File: src/rtl/kernel_coef_seq_pkg.sv
// Shared constants and FSM state type for the 5x5 kernel coefficient sequencer.
package kernel_pkg;
  localparam int KSIZE  = 5;
  localparam int NTAPS  = 25;
  localparam int ADDR_W = 5;
  localparam int RC_W   = 3;

  typedef enum logic [1:0] {
    IDLE  = 2'd0,
    RUN   = 2'd1,
    DRAIN = 2'd2
  } seq_state_t;
endpackage

File: src/rtl/kernel_coef_seq_skid_buf.sv
// Small register FIFO that absorbs ROM read latency in front of the coefficient stream.
// Caller guarantees no push when full and no pop when empty; flush dominates push/pop.
module coef_skid_buf #(
  parameter int DEPTH = 2,
  parameter int W     = 31
) (
  input  logic                         clk,
  input  logic                         rst_n,
  input  logic                         flush,
  input  logic                         push,
  input  logic [W-1:0]                 push_data,
  input  logic                         pop,
  output logic [W-1:0]                 head_data,
  output logic [$clog2(DEPTH+1)-1:0]   count,
  output logic                         empty
);
  localparam int PW = (DEPTH > 1) ? $clog2(DEPTH) : 1;
  localparam int CW = $clog2(DEPTH + 1);

  logic [W-1:0]  mem_q [DEPTH];
  logic [W-1:0]  mem_d [DEPTH];
  logic [PW-1:0] wr_ptr_q, wr_ptr_d;
  logic [PW-1:0] rd_ptr_q, rd_ptr_d;
  logic [CW-1:0] count_q, count_d;

  function automatic logic [PW-1:0] ptr_inc(input logic [PW-1:0] p);
    return (p == PW'(DEPTH - 1)) ? '0 : p + 1'b1;
  endfunction

  always_comb begin
    mem_d    = mem_q;
    wr_ptr_d = wr_ptr_q;
    rd_ptr_d = rd_ptr_q;
    count_d  = count_q;
    if (flush) begin
      wr_ptr_d = '0;
      rd_ptr_d = '0;
      count_d  = '0;
    end else begin
      if (push) begin
        mem_d[wr_ptr_q] = push_data;
        wr_ptr_d        = ptr_inc(wr_ptr_q);
      end
      if (pop) begin
        rd_ptr_d = ptr_inc(rd_ptr_q);
      end
      count_d = count_q + CW'(push) - CW'(pop);
    end
  end

  always_ff @(posedge clk or negedge rst_n) begin
    if (!rst_n) begin
      for (int i = 0; i < DEPTH; i++) begin
        mem_q[i] <= '0;
      end
      wr_ptr_q <= '0;
      rd_ptr_q <= '0;
      count_q  <= '0;
    end else begin
      mem_q    <= mem_d;
      wr_ptr_q <= wr_ptr_d;
      rd_ptr_q <= rd_ptr_d;
      count_q  <= count_d;
    end
  end

  assign head_data = mem_q[rd_ptr_q];
  assign count     = count_q;
  assign empty     = (count_q == '0);
endmodule

File: src/rtl/kernel_coef_seq.sv
// Walks the 5x5 coefficient ROM in raster order and streams tagged taps over valid/ready.
// Optional build macro: KERNEL_SUM_EN adds a running sum of transferred coefficients.
module kernel_coef_seq
  import kernel_pkg::*;
#(
  parameter int COEF_W = 24,
  parameter int BUF_D  = 2
) (
  input  logic              clk,
  input  logic              rst_n,
  input  logic              start,
  input  logic              abort,
  output logic              busy,
  output logic              done,
  output logic              rom_rd_en,
  output logic [ADDR_W-1:0] rom_addr,
  input  logic [COEF_W-1:0] rom_data,
  output logic              coef_valid,
  input  logic              coef_ready,
  output logic [COEF_W-1:0] coef_data,
  output logic [RC_W-1:0]   coef_row,
  output logic [RC_W-1:0]   coef_col,
  output logic              coef_last,
  output logic [COEF_W+4:0] kernel_sum
);
  localparam int CW = $clog2(BUF_D + 1);
  localparam int EW = COEF_W + 2 * RC_W + 1;

  seq_state_t        state_q, state_d;
  logic [ADDR_W-1:0] addr_q, addr_d;
  logic [RC_W-1:0]   row_q, row_d, col_q, col_d;
  logic              infl_q, infl_d;
  logic              infl_last_q, infl_last_d;
  logic [RC_W-1:0]   infl_row_q, infl_row_d, infl_col_q, infl_col_d;
  logic              done_q, done_d;

  logic              flush, push, pop, issue_last, credit_ok;
  logic [CW:0]       used;
  logic [CW-1:0]     buf_count;
  logic              buf_empty;
  logic [EW-1:0]     head;

  assign pop        = coef_valid & coef_ready;
  // Credits count the read in flight plus buffered entries, minus the one leaving this cycle.
  assign used       = (CW+1)'(infl_q) + {1'b0, buf_count} - (CW+1)'(pop);
  assign credit_ok  = used < (CW+1)'(BUF_D);
  assign rom_rd_en  = (state_q == RUN) && (addr_q < ADDR_W'(NTAPS)) && credit_ok;
  assign rom_addr   = addr_q;
  assign issue_last = (addr_q == ADDR_W'(NTAPS - 1));

  always_comb begin
    state_d     = state_q;
    addr_d      = addr_q;
    row_d       = row_q;
    col_d       = col_q;
    infl_d      = rom_rd_en;
    infl_row_d  = row_q;
    infl_col_d  = col_q;
    infl_last_d = issue_last;
    done_d      = 1'b0;
    flush       = 1'b0;
    push        = infl_q;
    if (state_q != IDLE && abort) begin
      state_d = IDLE;
      flush   = 1'b1;
      push    = 1'b0;
      infl_d  = 1'b0;
    end else begin
      case (state_q)
        IDLE: begin
          if (start && !abort) begin
            state_d = RUN;
            addr_d  = '0;
            row_d   = '0;
            col_d   = '0;
          end
        end
        RUN: begin
          if (rom_rd_en) begin
            if (issue_last) begin
              state_d = DRAIN;
            end else begin
              addr_d = addr_q + 1'b1;
              if (col_q == RC_W'(KSIZE - 1)) begin
                col_d = '0;
                row_d = row_q + 1'b1;
              end else begin
                col_d = col_q + 1'b1;
              end
            end
          end
        end
        DRAIN: begin
          if (pop && coef_last) begin
            state_d = IDLE;
            done_d  = 1'b1;
          end
        end
        default: state_d = IDLE;
      endcase
    end
  end

  always_ff @(posedge clk or negedge rst_n) begin
    if (!rst_n) begin
      state_q     <= IDLE;
      addr_q      <= '0;
      row_q       <= '0;
      col_q       <= '0;
      infl_q      <= 1'b0;
      infl_last_q <= 1'b0;
      infl_row_q  <= '0;
      infl_col_q  <= '0;
      done_q      <= 1'b0;
    end else begin
      state_q     <= state_d;
      addr_q      <= addr_d;
      row_q       <= row_d;
      col_q       <= col_d;
      infl_q      <= infl_d;
      infl_last_q <= infl_last_d;
      infl_row_q  <= infl_row_d;
      infl_col_q  <= infl_col_d;
      done_q      <= done_d;
    end
  end

  coef_skid_buf #(
    .DEPTH (BUF_D),
    .W     (EW)
  ) u_buf (
    .clk       (clk),
    .rst_n     (rst_n),
    .flush     (flush),
    .push      (push),
    .push_data ({infl_last_q, infl_row_q, infl_col_q, rom_data}),
    .pop       (pop),
    .head_data (head),
    .count     (buf_count),
    .empty     (buf_empty)
  );

  assign {coef_last, coef_row, coef_col, coef_data} = head;
  assign coef_valid = !buf_empty;
  assign busy       = (state_q != IDLE);
  assign done       = done_q;

`ifdef KERNEL_SUM_EN
  logic [COEF_W+4:0] sum_q, sum_d;

  always_comb begin
    sum_d = sum_q;
    if (state_q == IDLE && start && !abort) begin
      sum_d = '0;
    end else if (pop) begin
      sum_d = sum_q + (COEF_W+5)'(coef_data);
    end
  end

  always_ff @(posedge clk or negedge rst_n) begin
    if (!rst_n) begin
      sum_q <= '0;
    end else begin
      sum_q <= sum_d;
    end
  end

  assign kernel_sum = sum_q;
`else
  assign kernel_sum = '0;
`endif
endmodule

File: config.mk
export PLATFORM = ihp-sg13g2
export DESIGN_NAME = kernel_coef_seq
export DESIGN_NICKNAME = d
export VERILOG_FILES = /design/src/rtl/kernel_coef_seq_pkg.sv /design/src/rtl/kernel_coef_seq_skid_buf.sv /design/src/rtl/kernel_coef_seq.sv
export SDC_FILE = /design/constraint.sdc
export NUM_CORES = 1
export LEC_CHECK = 0
export BUFFER_PORTS_ARGS = -buffer_cell sg13g2_buf_2
export CAP_MARGIN = 20
export CORE_MARGIN = 20
export CORE_UTILIZATION = 54
export DETAILED_ROUTE_END_ITERATION = 16
export PLACE_DENSITY_LB_ADDON = 0.08
export SLEW_MARGIN = 10
export SYNTH_ARGS = -nofsm -noshare
export SYNTH_HDL_FRONTEND = slang
export SYNTH_SLANG_ARGS = --single-unit
File: constraint.sdc
create_clock -name clk -period 1.6 [get_ports clk]
set_clock_uncertainty 0.1 [all_clocks]
set_input_delay 0.08 -clock clk [delete_from_list [all_inputs] [get_ports clk]]
set_output_delay 0.08 -clock clk [all_outputs]
set_load 0.02 [all_outputs]
==> reports/metrics.yaml, run 1 <==
cells_and_area:
  syn2layout_area_growth_pct: 22.5
  stdcell_area_um2: 9020
  fin_cells: 471
  utilization_pct: 68.5
  drive_gt1_share_pct: 20.6
  antenna_cells: 0
  final_common_cell: "mux2_1"
  nNetsFinal: 494
  layout_common_cells: "94 x mux2_1, 88 x dfrbpq_1, 71 x buf_2"
critical_path:
  critPathMostFrequentCell: "buf_1"
  path_depth: 7
  crit-reg2reg-capture: "u_buf.mem_q[9]"
  slowest_stage: "buf_1"
  path_cells: "inv_1 > nand2_2 > nand2_1 > nand3_1 > buf_1 > buf_1 > mux2_1"
  rrSetupSlack_ns: 0.17
  reg2reg_from: "state_q[0]"
  slowest_delay_ns: 0.25
  cp_top_family: "buffers and inverters"
  path_max_fanout: 8
  critPathBufInv: 3
  worst_setup_path_start_kind: "flip-flop"
  crit_arrival_ns: 1.55
  end_kind: "flip-flop"
  reg2reg_depth: 7
  critPathKind: "flip-flop to flip-flop"
  crit_required_ns: 1.71
power:
  vdd_drop_max_uv: 8550
  power.switching_mw: 1.74
  leakage_nw: 325
  internal_power_mw: 5.91
  power_density_nw_per_um2: 848
  p_total_mw: 7.65
  p_sw_share_pct: 22.7
  p_seq_share_pct: 56.8
  clockPowerShare_pct: 17.2
  comb_power_share_pct: 26.0
sta:
  period_share_pct: 89.7
  drv_slew: 0
  setup_slack_ns: 0.165
  max_clock_freq_mhz: 697
  setup_viol: 0
  worst_slew_pin_slew_ns: 0.263
  period_minus_slack_ns: 1.43
  relSlewSlack_pct: 89.5
  tns_ns: 0
  rsz0062_at_grt: "no"
  drv_fanout: 1
  timing.hold.ws_ns: 0.134
  finalHoldViolations: 0
placed_design:
  numPortBuffers: 68
  placedCellCount: 417
  place_ws_ns: 0.162
  dpl.hpwl_um: 9510
  place.gp.congestion: 0.528
  place_area_um2: 8120
route:
  wl_per_cell_um: 26.9
  vias_per_cell: 5.83
  vias: 2748
  drc: 0
  ant_nets: 0
  firstDrtPassIters: 4
  drt_iter0_drc: 131
  routed_wl_um: 12700
clock_network:
  ctsHtreeMaxLevel: 4
  cts_buffers: 17
  ctsLongestPathBuffers: 2
  worstSkewPairLatency_ns: 0.33
  cts.sinks: 88
  cts_root_buf: "buf_4"
  clk_pin_slew_ns: 0.04
  cts_tree: "done"
global_routing:
  overflow: 0
  grt_max_degree: 17
  grt_pass1_vias: 3006
  grt_usage_pct: 7.21
  grt_pass1_wl_um: 19600
  antenna_found_initial: 0
synth:
  synth-seq-cells: 88
  synth_comb_area_leader: "multiplexers"
  syn_area_per_cell_um2: 22.8
  synthSimpleGateAreaFrac_pct: 8.18
  seq_area_frac_synth_pct: 58.5
  netlist-cell-type-count: 28
  netlist_instances: 323
  syn-cell-area_um2: 7370
  synth_compound_area_share_pct: 4.26
  yosys_warnings: 1
  synthXorXnorAreaFrac_pct: 0.591
  synthMuxAreaShare_pct: 23.2
worst_hold_path:
  min_to: "infl_row_q[2]"
  min_path_cells: 0
  hold_class: "flip-flop to flip-flop"
  min_from: "infl_row_d[2]"
run_status:
  outcome: "finished, violations left"
  violations: "max-fanout violations"
floorplanning:
  die_h_um: 157
  core_um2: 13200
  pin_count: 98
  fp-row-count: 30
  dieWidth_um: 157
  start_util_pct: 55.9
  die_area_um2: 24600
  taps: 0
job:
  cap_violations: 0
sequential cells by signal, summed over array words and instances (netlist names):
name	flops
col_q	3
done	1
infl_col_q	3
infl_last_q	1
infl_q	1
infl_row_d	3
infl_row_q	3
rom_addr	5
state_q	2
u_buf.count	2
u_buf.mem_q	62
u_buf.rd_ptr_q	1
u_buf.wr_ptr_q	1
cell families (layout without fill, tap and decap cells):
| logic type | Yosys count | in the layout |
|---|---|---|
| buf+inv | 46 | 166 |
| simple gates | 61 | 61 |
| xor+xnor | 3 | 3 |
| mux | 94 | 94 |
| compound gates | 30 | 30 |
| other cells | 1 | 29 |
| flops | 88 | 88 |
what timing repair did:
action	CTS	global route
resized for setup	0	1
endpoints found under the setup margin	0	2
setup buffers	0	1
hold endpoints to repair	57	0
hold buffers	28	0
Yosys cell counts, drive strengths merged:
cell type | number | area share (%)
buf | 43 | 5.0
a221oi | 2 | 0.39
nand3 | 4 | 0.49
tielo | 1 | 0.099
nand3b | 4 | 0.69
mux2 | 94 | 23
nor2b | 5 | 0.62
a21oi | 5 | 0.69
xnor2 | 3 | 0.59
or2 | 1 | 0.12
nor4 | 2 | 0.30
and2 | 5 | 0.62
o21ai | 16 | 2.0
nor2 | 6 | 0.64
nor3 | 9 | 1.7
inv | 3 | 0.22
nand2 | 13 | 1.3
a21o | 7 | 1.2
dfrbpq | 88 | 59
nand4 | 5 | 0.74
nand2b | 6 | 0.74
and4 | 1 | 0.20
worst max-delay path by stage:
| stage | from | to | slack [ns] |
|---|---|---|---|
| after global placement | state_q[0] | u_buf.mem_q[4] | 0.23 |
| final | state_q[0] | u_buf.mem_q[9] | 0.17 |
| after global routing | state_q[0] | u_buf.mem_q[9] | 0.03 |
| after CTS | infl_q | rom_rd_en | 0.1 |
| after detailed placement | state_q[0] | u_buf.mem_q[31] | 0.16 |
| after floorplan | state_q[0] | u_buf.mem_q[32] | 0.44 |
per-layer routing:
layer   vias up  wire [µm]  global-route usage [%]
Metal5        -         30                       0
Metal4        4        157                       0
Metal3       38       5740                    11.4
Metal2     1264       6730                    18.2
Metal1     1442          -                       -
cell type report:
class,instances,area [µm²]
Inverter,3,16.3
Sequential cell,88,4310
Clock buffer,17,392
Fill cell,597,4150
Tie cell,29,210
Clock inverter,8,43.5
Multi-Input combinational cell,188,2670
Timing Repair Buffer,138,1380
power by group through the flow:
stage	Sequential, mW	Combinational, mW	Clock, mW
2_1_floorplan	4.29	1.38	0
4_1_cts	4.36	2.01	1.35
6_report	4.35	1.99	1.32
5_1_grt	4.42	2.15	1.42
3_5_place_dp	4.39	1.95	0
3_3_place_gp	4.37	1.94	0
worst reg2reg max path: stages, from the launching register on:
cell and delay, ns:
dfrbpq_1 0.24, inv_1 0.11, nand2_2 0.08, nand2_1 0.10, nand3_1 0.07, buf_1 0.14
buf_1 0.25, mux2_1 0.23
Power figures use the tool's default switching activity.
==> run 2: changes to the inputs <==
Settings changed: BUFFER_PORTS_ARGS -buffer_cell sg13g2_buf_2 to -buffer_cell sg13g2_buf_4.
==> run 2 against run 1 <==
Net effect: the run still ends with max-fanout violations unresolved; non-clock buffer count shrank 1; sequential cell count is the same; power grew 3.3%; hold slack lost 0.016 ns; clock power is essentially flat; highest routed layer is now Metal4.
==> reports/metrics.yaml, run 2 (synthesized netlist as in run 1, its figures left out) <==
critical_path:
  crit_arrival_ns: 1.31
  path_max_fanout: 6
  crit_required_ns: 1.42
  worst_setup_path_start_kind: "flip-flop"
  reg2reg_from: "state_q[0]"
  slowest_stage: "o21ai_1"
  crit_path_start: "infl_q"
  critPathKind: "flip-flop to primary output"
  path_cells: "nor2b_1 > o21ai_1 > nand2_1 > nor3_2 > buf_4"
  slowest_delay_ns: 0.24
  rrSetupSlack_ns: 0.17
  end_kind: "primary output"
route:
  vias_per_cell: 5.73
  firstDrtPassIters: 4
  drc: 0
  wl_metal2_um: 7020
  metal3_length_um: 5700
  highest_layer: "Metal4"
  ant_nets: 0
  wl_per_cell_um: 27.5
  routed_wl_um: 12900
  wl_metal4_um: 207
  vias: 2695
  drt_iter0_drc: 165
run_status:
  outcome: "finished, violations left"
  violations: "max-fanout violations"
floorplanning:
  fp-row-count: 30
  pin_count: 98
  start_util_pct: 55.9
  taps: 0
  core_um2: 13200
  dieWidth_um: 157
  die_h_um: 157
  die_area_um2: 24600
cells_and_area:
  layout_common_cells: "94 x mux2_1, 88 x dfrbpq_1, 71 x buf_4"
  nNetsFinal: 493
  utilization_pct: 71.6
  antenna_cells: 0
  final_common_cell: "mux2_1"
  multi_input_area_um2: 2670
  fillers: 564
  drive_gt1_share_pct: 21.5
  largest_reg_flops: 62
  top_register: "u_buf.mem_q"
  syn2layout_area_growth_pct: 28.1
  ff_latch_area_um2: 4310
power:
  power_density_nw_per_um2: 838
  p_total_mw: 7.91
  vdd_drop_max_uv: 11000
  leakage_nw: 311
placed_design:
  numPortBuffers: 68
  place.gp.congestion: 0.528
  dpl.hpwl_um: 9990
worst_hold_path:
  min_from: "col_q[2]"
  hold_class: "flip-flop to flip-flop"
global_routing:
  grt_pass1_vias: 3055
  grt_pass1_wl_um: 20500
  antenna_found_initial: 0
  grt_usage_pct: 7.50
  grt_max_degree: 17
  overflow: 0
sta:
  worst_slew_pin_slew_ns: 0.287
  setup_viol: 0
  timing.hold.ws_ns: 0.117
  period_minus_slack_ns: 1.49
  drv_fanout: 1
  relSlewSlack_pct: 88.6
  rsz0062_at_grt: "no"
  tns_ns: 0
  drv_slew: 0
  finalHoldViolations: 0
  period_share_pct: 93.0
  max_clock_freq_mhz: 672
clock_network:
  ctsHtreeMaxLevel: 4
  worstSkewPairLatency_ns: 0.33
  cts_buffers: 17
  clk_pin_slew_ns: 0.04
  cts.sinks: 88
  ctsLongestPathBuffers: 2
  cts_tree: "done"
  cts_root_buf: "buf_4"
  postCtsSetupBuffers: 0
job:
  cap_violations: 0
[run 2: power breakdown]
group	internal, mW	total [mW]	switching [mW]
combinational	1.34	2.25	0.907
clock	0.768	1.31	0.538
sequential	4.05	4.35	0.303
[run 2: final cells by class]
| cell class | count | area share [%] |
|---|---|---|
| multi-input combinational | 188 | 28.3 |
| sequential | 88 | 45.7 |
| inverter | 3 | 0.173 |
| clock inverter | 8 | 0.462 |
| timing repair buffer | 137 | 19.0 |
| clock buffer | 17 | 4.15 |
| tie | 29 | 2.23 |
[run 2: per-layer routing]
layer / up-vias / track usage (%)
Metal1: 1444 / -
Metal2: 1213 / 19.1
Metal3: 38 / 11.8
Metal4: 0 / 0
Metal5: - / 0
[run 2: what timing repair did]
action | CTS | global route
gates resized for setup | 0 | 1
endpoints found under the setup margin | 0 | 2
hold buffers | 28 | 0
hold endpoints to repair | 63 | 0
[run 2: metrics by stage]
stage	cells	instance area, µm²	setup WS [ns]
finish	470	9430	0.113
global route	470	9430	0.00488
CTS	470	9430	0.0956
detailed placement	417	8540	0.113
global placement	417	8540	0.204
floorplan	351	7570	0.439
[run 2: final timing paths]
kind	to	depth (start not counted)
worst max-delay path	rom_rd_en	5
worst min-delay path	infl_col_q[2]	0
worst max register to register	u_buf.mem_q[59]	7
worst min register to register	infl_col_q[2]	0
max in group asynchronous	u_buf.mem_q[9]	4
min in group asynchronous	u_buf.mem_q[60]	2
[run 2: critical path: cells and delay by family, from the launching register on]
| family | cells | cell delay [ns] |
|---|---|---|
| flops | 1 | 0.23 |
| compound gates | 1 | 0.24 |
| simple gates | 3 | 0.39 |
| buf+inv | 1 | 0.13 |
==> run 3: changes to the inputs <==
Settings changed: CORE_MARGIN 20 to 30, CORE_UTILIZATION 54 to 56, CTS_BUF_LIST from default to sg13g2_buf_8.
==> run 3 against run 2 <==
Net effect: the flow still finishes with violations (max-fanout violations); core utilization is 1.3 points higher; die area is 24% higher; cell count stayed put; maximum frequency is 6.1% higher; setup slack better by 0.086 ns; routed wire length is 7.6% higher; sequential share of layout area hardly changed; hold slack worse by 0.00073 ns; power is 0.48% higher.
==> reports/metrics.yaml, run 3 (synthesized netlist as in run 1, its figures left out) <==
run_status:
  outcome: "finished, violations left"
  violations: "max-fanout violations"
cells_and_area:
  antenna_cells: 0
  utilization_pct: 72.9
  nNetsFinal: 493
  fin_cells: 470
  final_common_cell: "mux2_1"
  syn2layout_area_growth_pct: 28.2
  layout_common_cells: "94 x mux2_1, 88 x dfrbpq_1, 69 x buf_4"
  drive_gt1_share_pct: 22.1
  largest_reg_flops: 62
  top_register: "u_buf.mem_q"
critical_path:
  reg2reg_depth: 6
  crit-reg2reg-capture: "u_buf.mem_q[13]"
  crit_arrival_ns: 1.41
  rrSetupSlack_ns: 0.20
  path_max_fanout: 7
  end_kind: "flip-flop"
  critPathKind: "flip-flop to flip-flop"
  reg2reg_from: "state_q[0]"
  crit_required_ns: 1.61
  worst_setup_path_start_kind: "flip-flop"
sta:
  finalHoldViolations: 0
  tns_ns: 0
  worst_slew_pin_slew_ns: 0.335
  max_clock_freq_mhz: 714
  rsz0062_at_grt: "no"
  timing.hold.ws_ns: 0.117
  setup_viol: 0
  period_minus_slack_ns: 1.40
  drv_slew: 0
  period_share_pct: 87.6
  drv_fanout: 1
  relSlewSlack_pct: 86.6
job:
  cap_violations: 0
floorplanning:
  pin_count: 98
  core_um2: 13000
  start_util_pct: 56.9
  dieWidth_um: 175
  die_area_um2: 30500
  die_h_um: 175
  fp-row-count: 30
  taps: 0
worst_hold_path:
  min_to: "infl_col_q[2]"
  min_from: "col_q[2]"
  hold_class: "flip-flop to flip-flop"
  min_path_cells: 0
clock_network:
  clk_pin_slew_ns: 0.03
  cts_buffers: 17
  ctsLongestPathBuffers: 2
  cts_root_buf: "buf_8"
  cts.sinks: 88
  postCtsSetupBuffers: 0
  ctsHtreeMaxLevel: 4
  worstSkewPairLatency_ns: 0.23
  cts_tree: "done"
route:
  drc: 0
  vias: 2755
  ant_nets: 0
  routed_wl_um: 13900
  metal3_length_um: 5880
  wl_per_cell_um: 29.6
  wl_metal2_um: 7860
  vias_per_cell: 5.86
  drt_iter0_drc: 155
  wl_metal4_um: 162
  firstDrtPassIters: 4
global_routing:
  grt_pass1_vias: 3002
  overflow: 0
  grt_pass1_wl_um: 21200
  antenna_found_initial: 0
  grt_usage_pct: 6.17
  grt_max_degree: 17
placed_design:
  dpl.hpwl_um: 11000
  numPortBuffers: 68
  place.gp.congestion: 0.543
  placedCellCount: 417
power:
  vdd_drop_max_uv: 10200
  leakage_nw: 303
  power_density_nw_per_um2: 841
## run 3: changes by cell type in the layout (fill, tap and decap cells not counted)
cell | previous run | this run
buf_1 | 34 | 31
buf_2 | 3 | 7
buf_4 | 71 | 69
buf_8 | 18 | 19
## run 3: timing repair
item | 4_1_cts | 5_1_grt
gates resized for setup | 0 | 0
hold buffers | 28 | 0
hold endpoints to repair | 52 | 0
## run 3: how the worst max path moves through the flow
stage | from | to | depth (start not counted)
2_1_floorplan | state_q[0] | u_buf.mem_q[32] | 7
3_3_place_gp | infl_q | rom_addr[0] | 7
3_5_place_dp | state_q[0] | u_buf.mem_q[13] | 6
4_1_cts | u_buf.rd_ptr_q | coef_data[5] | 4
5_1_grt | state_q[0] | u_buf.mem_q[13] | 6
6_report | state_q[0] | u_buf.mem_q[13] | 6
## run 3: layout make-up
type                            count  area [µm²]
Sequential cell                    88        4310
Fill cell                         527        3510
Multi-Input combinational cell    188        2670
Timing Repair Buffer              137        1790
Clock buffer                       17         401
Tie cell                           29         210
Clock inverter                      8        43.5
Inverter                            3        16.3
## run 3: power by group
| group | switching [mW] | total, mW | internal [mW] |
|---|---|---|---|
| clock | 0.540 | 1.33 | 0.788 |
| combinational | 0.934 | 2.27 | 1.34 |
| sequential | 0.296 | 4.35 | 4.05 |
## run 3: worst max-delay path, stage by stage, from the launching register on
cell and delay, ns:
dfrbpq_1 0.22, inv_1 0.10, nand2_2 0.09, nand2_1 0.09, nand3_1 0.31, buf_2 0.21
mux2_1 0.15
## run 3: stage by stage
stage          setup WS, ns  power (mW)  area [µm²]
3_3_place_gp          0.254        6.60        8530
5_1_grt              0.0926        8.28        9440
2_1_floorplan         0.439        5.67        7570
6_report              0.198        7.94        9440
4_1_cts               0.179        8.03        9440
3_5_place_dp          0.202        6.64        8540
## run 3: layer usage
| metal | part of all wire, % | up-vias | GRT usage [%] |
|---|---|---|---|
| Metal1 | - | 1443 | - |
| Metal2 | 57 | 1279 | 16.3 |
| Metal3 | 42 | 33 | 9.19 |
| Metal4 | 1.2 | 0 | 0 |
| Metal5 | 0 | - | 0 |
